## config.mk

```make
export PLATFORM = asap7
export DESIGN_NAME = ripple_count_capture
export DESIGN_NICKNAME = d
export VERILOG_FILES = /design/src/rtl/ripple_count_capture.sv
export SDC_FILE = /design/constraint.sdc
export NUM_CORES = 1
export LEC_CHECK = 0
export ABC_AREA = 1
export CORE_AREA = 2 2 6.7 10.3
export CORNER = TC
export CTS_CLUSTER_SIZE = 40
export DETAILED_ROUTE_END_ITERATION = 8
export DIE_AREA = 0 0 8.7 12.3
export DONT_BUFFER_PORTS = 1
export PLACE_DENSITY = 0.7
export SLEW_MARGIN = 40
export SYNTH_ARGS = -nofsm -noshare
export SYNTH_HDL_FRONTEND = slang
export SYNTH_SLANG_ARGS = --single-unit
export TNS_END_PERCENT = 1
```

## constraint.sdc

```tcl
# times in ps, capacitances in fF
create_clock -name clk -period 312 [get_ports clk]
set_input_delay 31.2 -clock clk [delete_from_list [all_inputs] [get_ports clk]]
set_output_delay 31.2 -clock clk [all_outputs]
set_load 0.5 [all_outputs]
```

## src/rtl/ripple_count_capture.sv

```systemverilog
// ---------------------------------------------------------------------------
// ripple_count_capture
//
// Brings the raw bits of a ripple counter (clocked asynchronously to clk)
// into the clk domain, waits until the value has stopped rippling, captures
// it on request and reports how far the counter has moved since the last
// accepted capture. Results leave over a valid/ready handshake.
//
// Parameters
//   W           width of the monitored counter
//   STABLE_CYC  equal synchronized samples needed before a value is trusted (>=1)
//   TIMEOUT     cycles allowed in SETTLE before giving up (> STABLE_CYC+2)
//   DOWN        0: monitored counter counts up, 1: it counts down
//
// Ports
//   clk           clock
//   rst           synchronous active-high reset
//   cnt_in        raw ripple counter bits, asynchronous to clk
//   sample_en     capture request, level-sensitive, looked at only in IDLE
//   out_valid     result available; held until accepted
//   out_ready     downstream accepts the result
//   out_count     settled counter value
//   out_delta     counts elapsed since the previous accepted capture, mod 2^W
//   wrap          counter passed its terminal value since the previous capture
//   err_unstable  one-cycle pulse when SETTLE times out
//   wrap_total    (RIPPLE_CAPTURE_STATS_EN only) saturating count of accepted
//                 results that had wrap set
//
// Build option
//   `define RIPPLE_CAPTURE_STATS_EN to add the wrap_total output and its
//   counter. Without it the port does not exist.
// ---------------------------------------------------------------------------
module ripple_count_capture #(
    parameter int W          = 3,
    parameter int STABLE_CYC = 2,
    parameter int TIMEOUT    = 16,
    parameter int DOWN       = 0
) (
    input  logic         clk,
    input  logic         rst,
    input  logic [W-1:0] cnt_in,
    input  logic         sample_en,
    output logic         out_valid,
    input  logic         out_ready,
    output logic [W-1:0] out_count,
    output logic [W-1:0] out_delta,
    output logic         wrap,
    output logic         err_unstable
`ifdef RIPPLE_CAPTURE_STATS_EN
    ,
    output logic [15:0]  wrap_total
`endif
);

    localparam int SW = $clog2(STABLE_CYC + 1);
    localparam int TW = $clog2(TIMEOUT);

    typedef enum logic [1:0] {
        IDLE   = 2'd0,
        SETTLE = 2'd1,
        HOLD   = 2'd2
    } state_t;

    state_t        state;
    logic [W-1:0]  s1;
    logic [W-1:0]  s2;
    logic [W-1:0]  s2_prev;
    logic [SW-1:0] stable_cnt;
    logic          stable;
    logic [TW-1:0] tmo_cnt;
    logic [W-1:0]  last;
    logic [W-1:0]  delta_next;
    logic          wrap_next;

    // -----------------------------------------------------------------------
    // Two-flop synchronizer plus one history stage for the stability filter.
    // Each bit of a ripple counter changes at a different moment, so s2 may
    // briefly hold a value the counter never had; the filter below rejects it.
    // -----------------------------------------------------------------------
    // NOTE: clocked state is always assigned with <= so every register
    // samples the pre-edge value of the others, giving a real shift chain.
    always_ff @(posedge clk) begin
        if (rst) begin
            s1      <= '0;
            s2      <= '0;
            s2_prev <= '0;
        end else begin
            s1      <= cnt_in;
            s2      <= s1;
            s2_prev <= s2;
        end
    end

    // Stability filter: count consecutive equal samples, saturating once the
    // value is trusted. Runs in every FSM state so SETTLE can exit at once if
    // the counter has been quiet for a while.
    always_ff @(posedge clk) begin
        if (rst) begin
            stable_cnt <= '0;
        end else if (s2 == s2_prev) begin
            if (!stable) begin
                stable_cnt <= stable_cnt + SW'(1);
            end
        end else begin
            stable_cnt <= '0;
        end
    end

    assign stable = (stable_cnt == SW'(STABLE_CYC));

    // Modular delta and wrap detection against the last accepted value. The
    // W-bit subtraction wraps naturally, which is exactly mod 2^W.
    // NOTE: every signal written here gets a default first, so no path can
    // leave it unassigned and no latch is inferred.
    always_comb begin
        delta_next = s2 - last;
        wrap_next  = (s2 < last);
        if (DOWN != 0) begin
            delta_next = last - s2;
            wrap_next  = (s2 > last);
        end
    end

    // -----------------------------------------------------------------------
    // Control FSM with registered outputs.
    // IDLE   : wait for sample_en.
    // SETTLE : wait for a trusted value, or give up after TIMEOUT cycles.
    // HOLD   : present the result until the consumer takes it.
    // -----------------------------------------------------------------------
    // NOTE: every register, including the capture history in last, has a
    // reset value so the first delta after reset is measured from zero.
    always_ff @(posedge clk) begin
        if (rst) begin
            state        <= IDLE;
            tmo_cnt      <= '0;
            last         <= '0;
            out_valid    <= 1'b0;
            out_count    <= '0;
            out_delta    <= '0;
            wrap         <= 1'b0;
            err_unstable <= 1'b0;
        end else begin
            err_unstable <= 1'b0;
            case (state)
                IDLE: begin
                    if (sample_en) begin
                        tmo_cnt <= '0;
                        state   <= SETTLE;
                    end
                end

                SETTLE: begin
                    tmo_cnt <= tmo_cnt + TW'(1);
                    if (stable) begin
                        out_count <= s2;
                        out_delta <= delta_next;
                        wrap      <= wrap_next;
                        out_valid <= 1'b1;
                        state     <= HOLD;
                    end else if (tmo_cnt == TW'(TIMEOUT - 1)) begin
                        // Still rippling: drop the request, keep last as is.
                        err_unstable <= 1'b1;
                        state        <= IDLE;
                    end
                end

                HOLD: begin
                    // Result data stays frozen until the handshake; only an
                    // accepted capture becomes the reference for the next one.
                    if (out_ready) begin
                        last      <= out_count;
                        out_valid <= 1'b0;
                        state     <= IDLE;
                    end
                end

                default: begin
                    state <= IDLE;
                end
            endcase
        end
    end

`ifdef RIPPLE_CAPTURE_STATS_EN
    // Saturating count of accepted results that reported a wrap.
    always_ff @(posedge clk) begin
        if (rst) begin
            wrap_total <= '0;
        end else if (out_valid && out_ready && wrap && (wrap_total != 16'hFFFF)) begin
            wrap_total <= wrap_total + 16'd1;
        end
    end
`endif

    // Handshake contract: a pending result neither disappears nor changes
    // until it is accepted, and a timeout reports as a single-cycle pulse.
    a_hold_stable: assert property (
        @(posedge clk) disable iff (rst)
        (out_valid && !out_ready) |=>
            (out_valid && $stable(out_count) && $stable(out_delta) && $stable(wrap))
    );

    a_err_pulse: assert property (
        @(posedge clk) disable iff (rst)
        err_unstable |=> !err_unstable
    );

endmodule

```

======== Word-level counts from Yosys, hierarchy flattened ========
Cells that the tools add are included.
word-level totals
  bits in registers ....................... 29
  input bits .............................. 7
  output and inout bits ................... 9
operators by class
  add/subtract/negate cells ............... 3
  order comparisons ....................... 1
  equal/unequal tests ..................... 9
  mux-type cells .......................... 11
  bitwise operators ....................... 2
  reductions and logical operators ........ 10
operator list
  operator               count
  $mux W2                4
  $pmux W4 S2            1
  $ne A2 B2 Y1 const B   3
  $pmux W2 S3            1
  $reduce_and A2 Y1      3
  $reduce_and A3 Y1      2
  $add A4 B1 Y4 const B  1
  $eq A2 B2 Y1 const B   2
  $eq A4 B4 Y1 const B   1
  $mux W4                1
  $reduce_bool A2 Y1     2
  $eq A3 B3 Y1           1
  $lt A3 B3 Y1           1
  $mux W1                3
  $ne A3 B3 Y1 const B   1
  $reduce_or A3 Y1       1
  $sub A3 B3 Y3          1
  $add A2 B1 Y2 const B  1
  $eq A2 B1 Y1 const B   1
  $logic_not A2 Y1       1
  $not A1 Y1             2
  $pmux W1 S2            1
  $reduce_or A2 Y1       1

======== Longest topological paths before layout ========
Gate-level depths: netlist (run 1).
  depth after elaboration ................. 4
  mapped depth ............................ 7

======== Worst setup path before layout (run 1) ========
Ideal clock, no wire load.
  kind .................................... register -> register
  start ................................... register s2[0]
  end ..................................... register out_delta[2]
  data arrival time ....................... 217.2 ps
  required time ........................... 290.6 ps
  path slack .............................. 73.3 ps
  stages on the path, launching flop included .. 7
  buffers on the path ..................... 0
  cells stage by stage .................... DFFHQNx1 INVx1 NOR2x1 FAx1 FAx1 AND3x1 AOI211x1
between the ends
  word-level cells in the longest chain between the ends .. 1
RTL lines
  element                   line  RTL
  start: declaration        66    logic [W-1:0] s2;
  start signal: assignment  85    s2 <= '0;
  start signal: assignment  89    s2 <= s1;
  $sub A3 B3 Y3             116   delta_next = s2 - last;
  end signal: assignment    156   out_delta <= delta_next;
  end: declaration          46    output logic [W-1:0] out_delta,
No other way between the ends.
A chain may end at the register's enable or synchronous reset.

======== Worst setup path after layout (run 1) ========
Same ends and word-level chain as after synthesis.

==> results.txt, run 1 <==
----------------------------------------------------
[Run status]
  Status ... completed

[Worst setup path]
  CP max-delay cell ... DFFHQNx1
  Reg-to-reg slack, setup ... 60 ps
  Critical path startpoint ... s2[0]$_SDFF_PP0_
  CP Capture Type ... flop
  Source of the worst register-to-register timing path ... s2[0]$_SDFF_PP0_
  Worst EP arrival ... 287 ps
  Delay of the slowest cell on the worst path ... 73 ps
  CP dominant cell by count ... FAx1
  Number of buffer and inverter instances along the worst setup path ... 1
  Levels on crit path ... 6
  Critical Path Sink ... out_delta[2]$_SDFFE_PP0P_
  Setup crit start kind ... flop
  Reg2Reg Depth ... 6
  Top cell family by delay on the critical path ... adder cells
  Worst Setup Path Type ... reg2reg
  Capture point of the worst reg-to-reg path ... out_delta[2]$_SDFFE_PP0P_
  Crit path required time ... 347 ps
  Maximum fanout along the worst path ... 5
  Critical-path cell list ... INVx1, NOR2x1, FAx1, FAx1, AND3x1, AOI211x1

[Synth]
  Number of standard cells after synthesis ... 135
  XOR/XNOR share of the synthesized area ... 2.525%
  Mapped cell area ... 19.06 µm²
  Adder-cell share of the synthesized area ... 2.142%
  Synthesis-stage register bit count ... 29
  Register area share after synthesis ... 44.38%
  Share of the synthesized area in compound gates (AO/OA/AOI/OAI) ... 18.82%
  Post-Syn Nets ... 144
  Largest family of logic cells by synthesized area ... simple AND/OR/NAND/NOR gates
  Synthesis warning total ... 1
  Distinct cells, synth ... 27
  Avg Cell Area, Syn ... 0.1412 µm²
  Simple-gate share of the synthesized area ... 21.88%

[Finish]
  Diode insertion count for antenna repair ... 0
  Most frequent standard cell in the layout excluding fill and tap cells ... DFFHQNx1
  Sequential cell area ... 8.456 µm²
  Area taken by multi-input logic gates ... 8.646 µm²
  Synth-to-layout area growth ... 10.56%
  Highest-count cells in the layout ignoring fill and taps ... DFFHQNx1 (29), INVx1 (21), NOR2x1 (14), BUFx2 (13), AOI21x1 (11)
  Total Nets Final ... 153
  Filler cells ... 212
  Fraction of layout instances using a drive strength above 1 ... 23.61%

[Timing]
  Worst clock skew ... 3.340 ps
  Minimum hold slack ... 6.999 ps
  Setup Viol. Count Final ... 0
  Final Max Tran Viols ... 0
  Measured slew at the worst slew-check pin ... 114.9 ps
  Worst slew margin ... 64.10%
  Part of the cycle the worst path needs ... 80.84%
  Fmax achieved ... 3.965 GHz
  Count of final hold-check violations ... 0
  RSZ-0062 raised after global routing ... false
  Final TNS setup ... 0 ps
  Clock period minus final worst setup slack ... 252.2 ps

[Die]
  Number of top-level pins ... 16
  Number of standard-cell rows in the floorplan ... 30
  CORE AREA ... 37.62 µm²
  Die Ht ... 12.30 µm
  Die Outline Area ... 107.0 µm²
  Initial Utilization ... 50.66%
  Die Span X ... 8.700 µm

[Routing]
  Count of TritonRoute iterations in the first routing pass ... 2
  Count of unresolved DRC violations after routing ... 0
  Final antenna-violating net count ... 0
  Drt first-iter violations ... 20
  Via count ... 1026
  Total detailed-routing wirelength ... 294 µm
  Detailed-route wire length per cell ... 1.441 µm
  Via-to-Cell Ratio ... 5.029

[Pwr]
  Sequential cell fraction of total power ... 58.6%
  Net switching power of the design ... 54.05 µW
  Power share of the clock group ... 29.9%
  Net switching fraction of the power ... 26.53%
  Leakage power of the design ... 16.05 nW
  Combinational power share ... 11.5%
  Largest voltage drop on the vdd net ... 0.002337 V
  Internal power ... 149.7 µW
  Pwr per Cell Area ... 9670 nW/µm²

[Global route]
  Global-route wire length before repair ... 510 µm
  Vias in the first global route ... 1131
  Largest net degree at the start of global routing ... 17
  Aggregate global-route resource usage ... 3.764%
  Overflow left after global routing ... 0

[Clock tree]
  Later-pin clock latency in the skew report ... 49 ps
  CTS tree ... done
  Clock tree sinks ... 29
  Cell at the root of the clock tree ... BUFx2
  Clock buffer count from CTS ... 5
  CTS resizes ... 0
  Clock-pin slew on the worst setup and hold paths ... 27 ps
  Maximum count of clock buffers along a single path ... 2
  H-tree Lvls ... 2

[Placement]
  Number of port buffers ... 0
  Routability Congestion ... 0.5018
  Sum of net half-perimeters after detailed placement ... 233.1 µm

[Min path]
  Min-Delay Startpoint ... out_ready
  HP Class ... in2reg

[Flow run]
  Max-cap check violation count ... 0

----------------------------------------------------
cells by family after synthesis:
family,Yosys count
buffers and inverters,29
and+or+nand+nor,42
adders and majority gates,2
xor gates and xnor gates,3
AOI/OAI and AO/OA,30
DFF,29
stage by stage:
stage / std cells / total power [mW] / setup slack (ps) / util [%] / cell area [µm²]
2_1_floorplan: 135 / 0.1469 / 73.33 / - / 19.06
3_3_place_gp: 190 / 0.1446 / 65.81 / 53.18 / 20.00
3_5_place_dp: 190 / 0.1450 / 60.89 / 53.18 / 20.00
4_1_cts: 204 / 0.2049 / 58.47 / 56.01 / 21.07
5_1_grt: 204 / 0.2103 / 47.60 / 56.01 / 21.07
6_report: 204 / 0.2037 / 59.78 / 56.01 / 21.07
cell usage after synthesis:
library cell | count | share of area (%)
DFFHQNx1 | 29 | 44
INVx1 | 21 | 4.8
NOR2x1 | 14 | 6.4
AOI21x1 | 11 | 6.7
NAND2x1 | 8 | 3.7
AND2x2 | 6 | 2.8
AND3x1 | 5 | 2.3
AO21x1 | 5 | 2.3
AOI211x1 | 5 | 4.6
OA21x2 | 4 | 2.1
OAI21x1 | 4 | 2.4
NAND3x1 | 3 | 2.5
BUFx12f | 2 | 2.8
FAx1 | 2 | 2.1
INVx4 | 2 | 0.92
NOR2x2 | 2 | 1.5
XNOR2x2 | 2 | 1.7
AND2x4 | 1 | 0.77
AND5x1 | 1 | 0.61
BUFx2 | 1 | 0.38
BUFx3 | 1 | 0.46
BUFx4f | 1 | 0.61
INVx2 | 1 | 0.31
NOR3x1 | 1 | 0.84
OA211x2 | 1 | 0.61
OR3x1 | 1 | 0.46
XOR2x2 | 1 | 0.84
how the worst min path moves through the flow:
stage,to,slack [ps],cells past startpoint
after global routing,state[1]$_SDFFE_PP0P_,5,3
after floorplan,s1[0]$_SDFF_PP0_,38,1
after global placement,s2[2]$_SDFF_PP0_,29,1
after detailed placement,state[1]$_SDFFE_PP0P_,31,1
final,state[1]$_SDFFE_PP0P_,7,3
after CTS,state[1]$_SDFFE_PP0P_,6,3
area by class of cell:
cell class	count	area share, %
multi-input combinational	77	41.04
inverter	24	5.467
timing repair buffer	7	2.422
clock buffer	7	2.630
tap	60	8.304
sequential	29	40.14
flip-flops by register name, summed over array words and instances (netlist names):
signal	count
tmo_cnt	4
last	3
out_count	3
out_delta	3
s1	3
s2	3
s2_prev	3
stable_cnt	2
state	2
err_unstable	1
out_valid	1
wrap	1
power by group through the flow:
stage | clock network, mW | registers, mW | logic (mW)
after global routing | 0.0655 | 0.120 | 0.0252
after CTS | 0.0617 | 0.119 | 0.0238
after detailed placement | 0 | 0.124 | 0.0209
final | 0.0609 | 0.119 | 0.0235
after global placement | 0 | 0.124 | 0.0206
after floorplan | 0 | 0.123 | 0.0241
repair_timing:
item | 4_1_cts | 5_1_grt
endpoints found under the setup margin | 0 | 0
hold buffers | 7 | 0
hold endpoints to repair | 20 | 0
setup buffers | 0 | 0
layer usage:
layer	global-route usage, %	routed length [µm]	up-vias
M3	8.170	163	23
M6	0	0	0
M7	0	0	-
M5	2.007	18	0
M1	-	-	437
M4	1.808	16	15
M2	6.269	95	551
worst reg2reg max path, stage by stage (launching register included):
cell and delay (ps):
DFFHQNx1 73, INVx1 27, NOR2x1 18, FAx1 32, FAx1 48, AND3x1 25
AOI211x1 14
(Power assumes the default switching activity.)
==> run 2: changes to the inputs <==
- ABC_AREA: 1 -> 0
- CORE_AREA: 2 2 6.7 10.3 -> 2 2 6.5 10
- DIE_AREA: 0 0 8.7 12.3 -> 0 0 8.5 12
- PLACE_DENSITY: 0.7 -> 0.73
- clock period: 312 -> 220 ps (I/O delays scaled with it)
==> results.txt, run 2 <==
----------------------------------------------------
[Finish]
  Area taken by multi-input logic gates ... 7.494 µm² (was 8.646 µm²)
  Total Nets Final ... 159 (was 153)
  Final instance area ... 21.18 µm² (was 21.07 µm²)
  Synth-to-layout area growth ... 19.20% (was 10.56%)
  Filler cells ... 200 (was 212)
  Sequential cell area ... 8.456 µm² (unchanged)
  Fraction of layout instances using a drive strength above 1 ... 37.09% (was 23.61%)
  Count of non-filler cells in the finished layout ... 209 (was 204)
  Number of flip-flops under the largest register name ... 4 (unchanged)
  Most frequent standard cell in the layout excluding fill and tap cells ... DFFHQNx1 (unchanged)
  Biggest register ... tmo_cnt (unchanged)
  Highest-count cells in the layout ignoring fill and taps ... DFFHQNx1 (29), INVx1 (24), BUFx2 (16), OA211x2 (14), NAND2x1 (11) (was DFFHQNx1 (29), INVx1 (21), NOR2x1 (14), BUFx2 (13), AOI21x1 (11))
  Diode insertion count for antenna repair ... 0 (unchanged)

[Placement]
  Area after detailed placement ... 19.61 µm² (was 20.00 µm²)
  Routability Congestion ... 0.5078 (was 0.5018)
  Sum of net half-perimeters after detailed placement ... 220.1 µm (was 233.1 µm)
  Placed instance count ... 191 (was 190)
  Number of port buffers ... 0 (unchanged)

[Min path]
  HP Class ... in2reg (unchanged)
  End point of the most critical hold path ... s1[1]$_SDFF_PP0_ (was state[1]$_SDFFE_PP0P_)
  Min-Delay Startpoint ... cnt_in[1] (was out_ready)
  Number of stages on the worst hold path ... 3 (unchanged)

[Pwr]
  Combinational power share ... 10.3% (was 11.5%)
  Largest voltage drop on the vdd net ... 0.005413 V (was 0.002337 V)
  Internal power ... 245.5 µW (was 149.7 µW)
  Sequential cell fraction of total power ... 52.6% (was 58.6%)
  Power share of the clock group ... 37.2% (was 29.9%)
  Net switching power of the design ... 72.86 µW (was 54.05 µW)
  Leakage power of the design ... 18.64 nW (was 16.05 nW)
  Pwr per Cell Area ... 15030 nW/µm² (was 9670 nW/µm²)
  Net switching fraction of the power ... 22.89% (was 26.53%)

[Flow run]
  Max-cap check violation count ... 0 (unchanged)

[Worst setup path]
  Source of the worst register-to-register timing path ... last[0]$_SDFFE_PP0P_ (was s2[0]$_SDFF_PP0_)
  CP Capture Type ... flop (unchanged)
  Reg2Reg Depth ... 6 (unchanged)
  Worst EP arrival ... 260 ps (was 287 ps)
  Setup crit start kind ... flop (unchanged)
  Maximum fanout along the worst path ... 2 (was 5)
  Crit path required time ... 262 ps (was 347 ps)
  Worst Setup Path Type ... reg2reg (unchanged)
  Reg-to-reg slack, setup ... 2 ps (was 60 ps)
  Capture point of the worst reg-to-reg path ... out_delta[2]$_SDFFE_PP0P_ (unchanged)

[Timing]
  Part of the cycle the worst path needs ... 98.93% (was 80.84%)
  Worst slew margin ... 77.89% (was 64.10%)
  Setup Viol. Count Final ... 0 (unchanged)
  Clock period minus final worst setup slack ... 217.6 ps (was 252.2 ps)
  Final Max Tran Viols ... 0 (unchanged)
  Fmax achieved ... 4.595 GHz (was 3.965 GHz)
  Count of final hold-check violations ... 0 (unchanged)
  Worst clock skew ... 4.542 ps (was 3.340 ps)
  RSZ-0062 raised after global routing ... true (was false)
  Minimum hold slack ... 4.154 ps (was 6.999 ps)
  Final TNS setup ... 0 ps (unchanged)
  Measured slew at the worst slew-check pin ... 70.75 ps (was 114.9 ps)

[Die]
  Initial Utilization ... 51.26% (was 50.66%)
  Die Ht ... 12 µm (was 12.30 µm)
  Number of top-level pins ... 16 (unchanged)
  Die Span X ... 8.500 µm (was 8.700 µm)
  Number of standard-cell rows in the floorplan ... 29 (was 30)
  Die Outline Area ... 102.0 µm² (was 107.0 µm²)
  CORE AREA ... 34.67 µm² (was 37.62 µm²)

[Synth]
  Share of the synthesized area in compound gates (AO/OA/AOI/OAI) ... 14.27% (was 18.82%)
  Simple-gate share of the synthesized area ... 21.08% (was 21.88%)
  Synthesis warning total ... 1 (unchanged)
  Synthesis-stage register bit count ... 29 (unchanged)
  Top-area cell type share of the netlist area ... 47.58% (was 44.38%)
  Proportion of synthesized flip-flops having asynchronous set or reset ... 0% (unchanged)
  Adder-cell share of the synthesized area ... 2.297% (was 2.142%)
  Main synth FF type ... DFFHQNx1 (unchanged)
  Mapped cell area ... 17.77 µm² (was 19.06 µm²)
  Number of standard cells after synthesis ... 129 (was 135)
  Most frequent cells after synthesis ... DFFHQNx1 (29), INVx1 (24), OA211x2 (14) (was DFFHQNx1 (29), INVx1 (21), NOR2x1 (14))
  Largest family of logic cells by synthesized area ... simple AND/OR/NAND/NOR gates (unchanged)
  Avg Cell Area, Syn ... 0.1378 µm² (was 0.1412 µm²)
  Post-Syn Nets ... 138 (was 144)
  Distinct cells, synth ... 26 (was 27)
  Register area share after synthesis ... 47.58% (was 44.38%)
  Dominant cell by count in the synthesized netlist ... DFFHQNx1 (unchanged)
  Largest cells by area after synthesis ... DFFHQNx1 (48%), OA211x2 (9.2%), INVx1 (5.9%) (was DFFHQNx1 (44%), AOI21x1 (6.7%), NOR2x1 (6.4%))
  Dominant cell type by area after synthesis ... DFFHQNx1 (unchanged)
  XOR/XNOR share of the synthesized area ... 4.512% (was 2.525%)

[Routing]
  Count of unresolved DRC violations after routing ... 0 (unchanged)
  Drt first-iter violations ... 23 (was 20)
  Final antenna-violating net count ... 0 (unchanged)
  Via count ... 1114 (was 1026)
  Total detailed-routing wirelength ... 298 µm (was 294 µm)
  Via-to-Cell Ratio ... 5.330 (was 5.029)
  Count of TritonRoute iterations in the first routing pass ... 3 (was 2)
  Detailed-route wire length per cell ... 1.426 µm (was 1.441 µm)

[Clock tree]
  Post-CTS setup buffers ... 0 (unchanged)
  Clock-pin slew on the worst setup and hold paths ... 29 ps (was 27 ps)
  Later-pin clock latency in the skew report ... 50 ps (was 49 ps)
  Cell at the root of the clock tree ... BUFx2 (unchanged)
  Maximum count of clock buffers along a single path ... 2 (unchanged)
  H-tree Lvls ... 2 (unchanged)
  Clock buffer count from CTS ... 5 (unchanged)
  Clock tree sinks ... 29 (unchanged)
  CTS tree ... done (unchanged)

[Global route]
  Overflow left after global routing ... 0 (unchanged)
  Global-route wire length before repair ... 503 µm (was 510 µm)
  Aggregate global-route resource usage ... 3.889% (was 3.764%)
  Largest net degree at the start of global routing ... 17 (unchanged)
  Vias in the first global route ... 1126 (was 1131)

[Run status]
  Status ... completed (unchanged)

----------------------------------------------------
[run 2: power groups by stage]
stage	Clock [mW]	Sequential [mW]	Combinational, mW
2_1_floorplan	0	0.174	0.0254
3_3_place_gp	0	0.174	0.0280
3_5_place_dp	0	0.174	0.0283
4_1_cts	0.120	0.167	0.0328
5_1_grt	0.125	0.168	0.0345
6_report	0.118	0.167	0.0327
[run 2: metal layers]
metal | part of all wire, % | global-route usage (%) | vias to the layer above | wire (µm)
M7 | 0 | 0 | - | 0
M6 | 0 | 0 | 0 | 0
M5 | 3.4 | 1.705 | 0 | 10
M4 | 8.7 | 2.154 | 15 | 26
M3 | 55 | 8.319 | 45 | 164
M2 | 32 | 6.662 | 599 | 96
M1 | - | - | 455 | -
[run 2: critical path, stage by stage (launching register included)]
cell and delay, ps:
DFFHQNx1 58, INVx1 13, AND2x2 24, FAx1 27, FAx1 48, INVx1 13, OA211x2 26
[run 2: worst max path at each step]
stage                                     from                         to  slack [ps]  cells past startpoint
after floorplan               s2[0]$_SDFF_PP0_  out_delta[2]$_SDFFE_PP0P_          -6                      5
after global placement    last[0]$_SDFFE_PP0P_  out_delta[2]$_SDFFE_PP0P_           3                      6
after detailed placement  last[0]$_SDFFE_PP0P_  out_delta[2]$_SDFFE_PP0P_          -1                      6
after CTS                 last[0]$_SDFFE_PP0P_  out_delta[2]$_SDFFE_PP0P_           1                      6
after global routing      last[0]$_SDFFE_PP0P_  out_delta[2]$_SDFFE_PP0P_          -8                      6
final                     last[0]$_SDFFE_PP0P_  out_delta[2]$_SDFFE_PP0P_           2                      6
[run 2: stage by stage]
step	util, %	total power [mW]	setup WS, ps
6_report	61.10	0.3183	2.354
3_3_place_gp	56.56	0.2019	3.437
5_1_grt	61.10	0.3268	-8.090
2_1_floorplan	-	0.1997	-6.012
3_5_place_dp	56.56	0.2024	-1.394
4_1_cts	61.10	0.3202	1.229
[run 2: kinds of logic after synthesis]
family,count (synthesis)
buf+inv,30
simple gates,40
flops,29
fa+ha+maj,2
compound gates,23
xor+xnor,5
[run 2: cell type report]
type                       count  area share [%]
clock buffer                   8           3.992
inverter                      25           5.299
multi-input combinational     70           35.38
sequential                    29           39.92
tap                           58           7.983
timing repair buffer          19           7.433
[run 2: repair_timing]
| item | in CTS | in global routing |
|---|---|---|
| endpoints found under the hold margin | 18 | 0 |
| hold buffers | 10 | 0 |
| resized for setup | 0 | 0 |
| setup endpoints to repair | 0 | 2 |
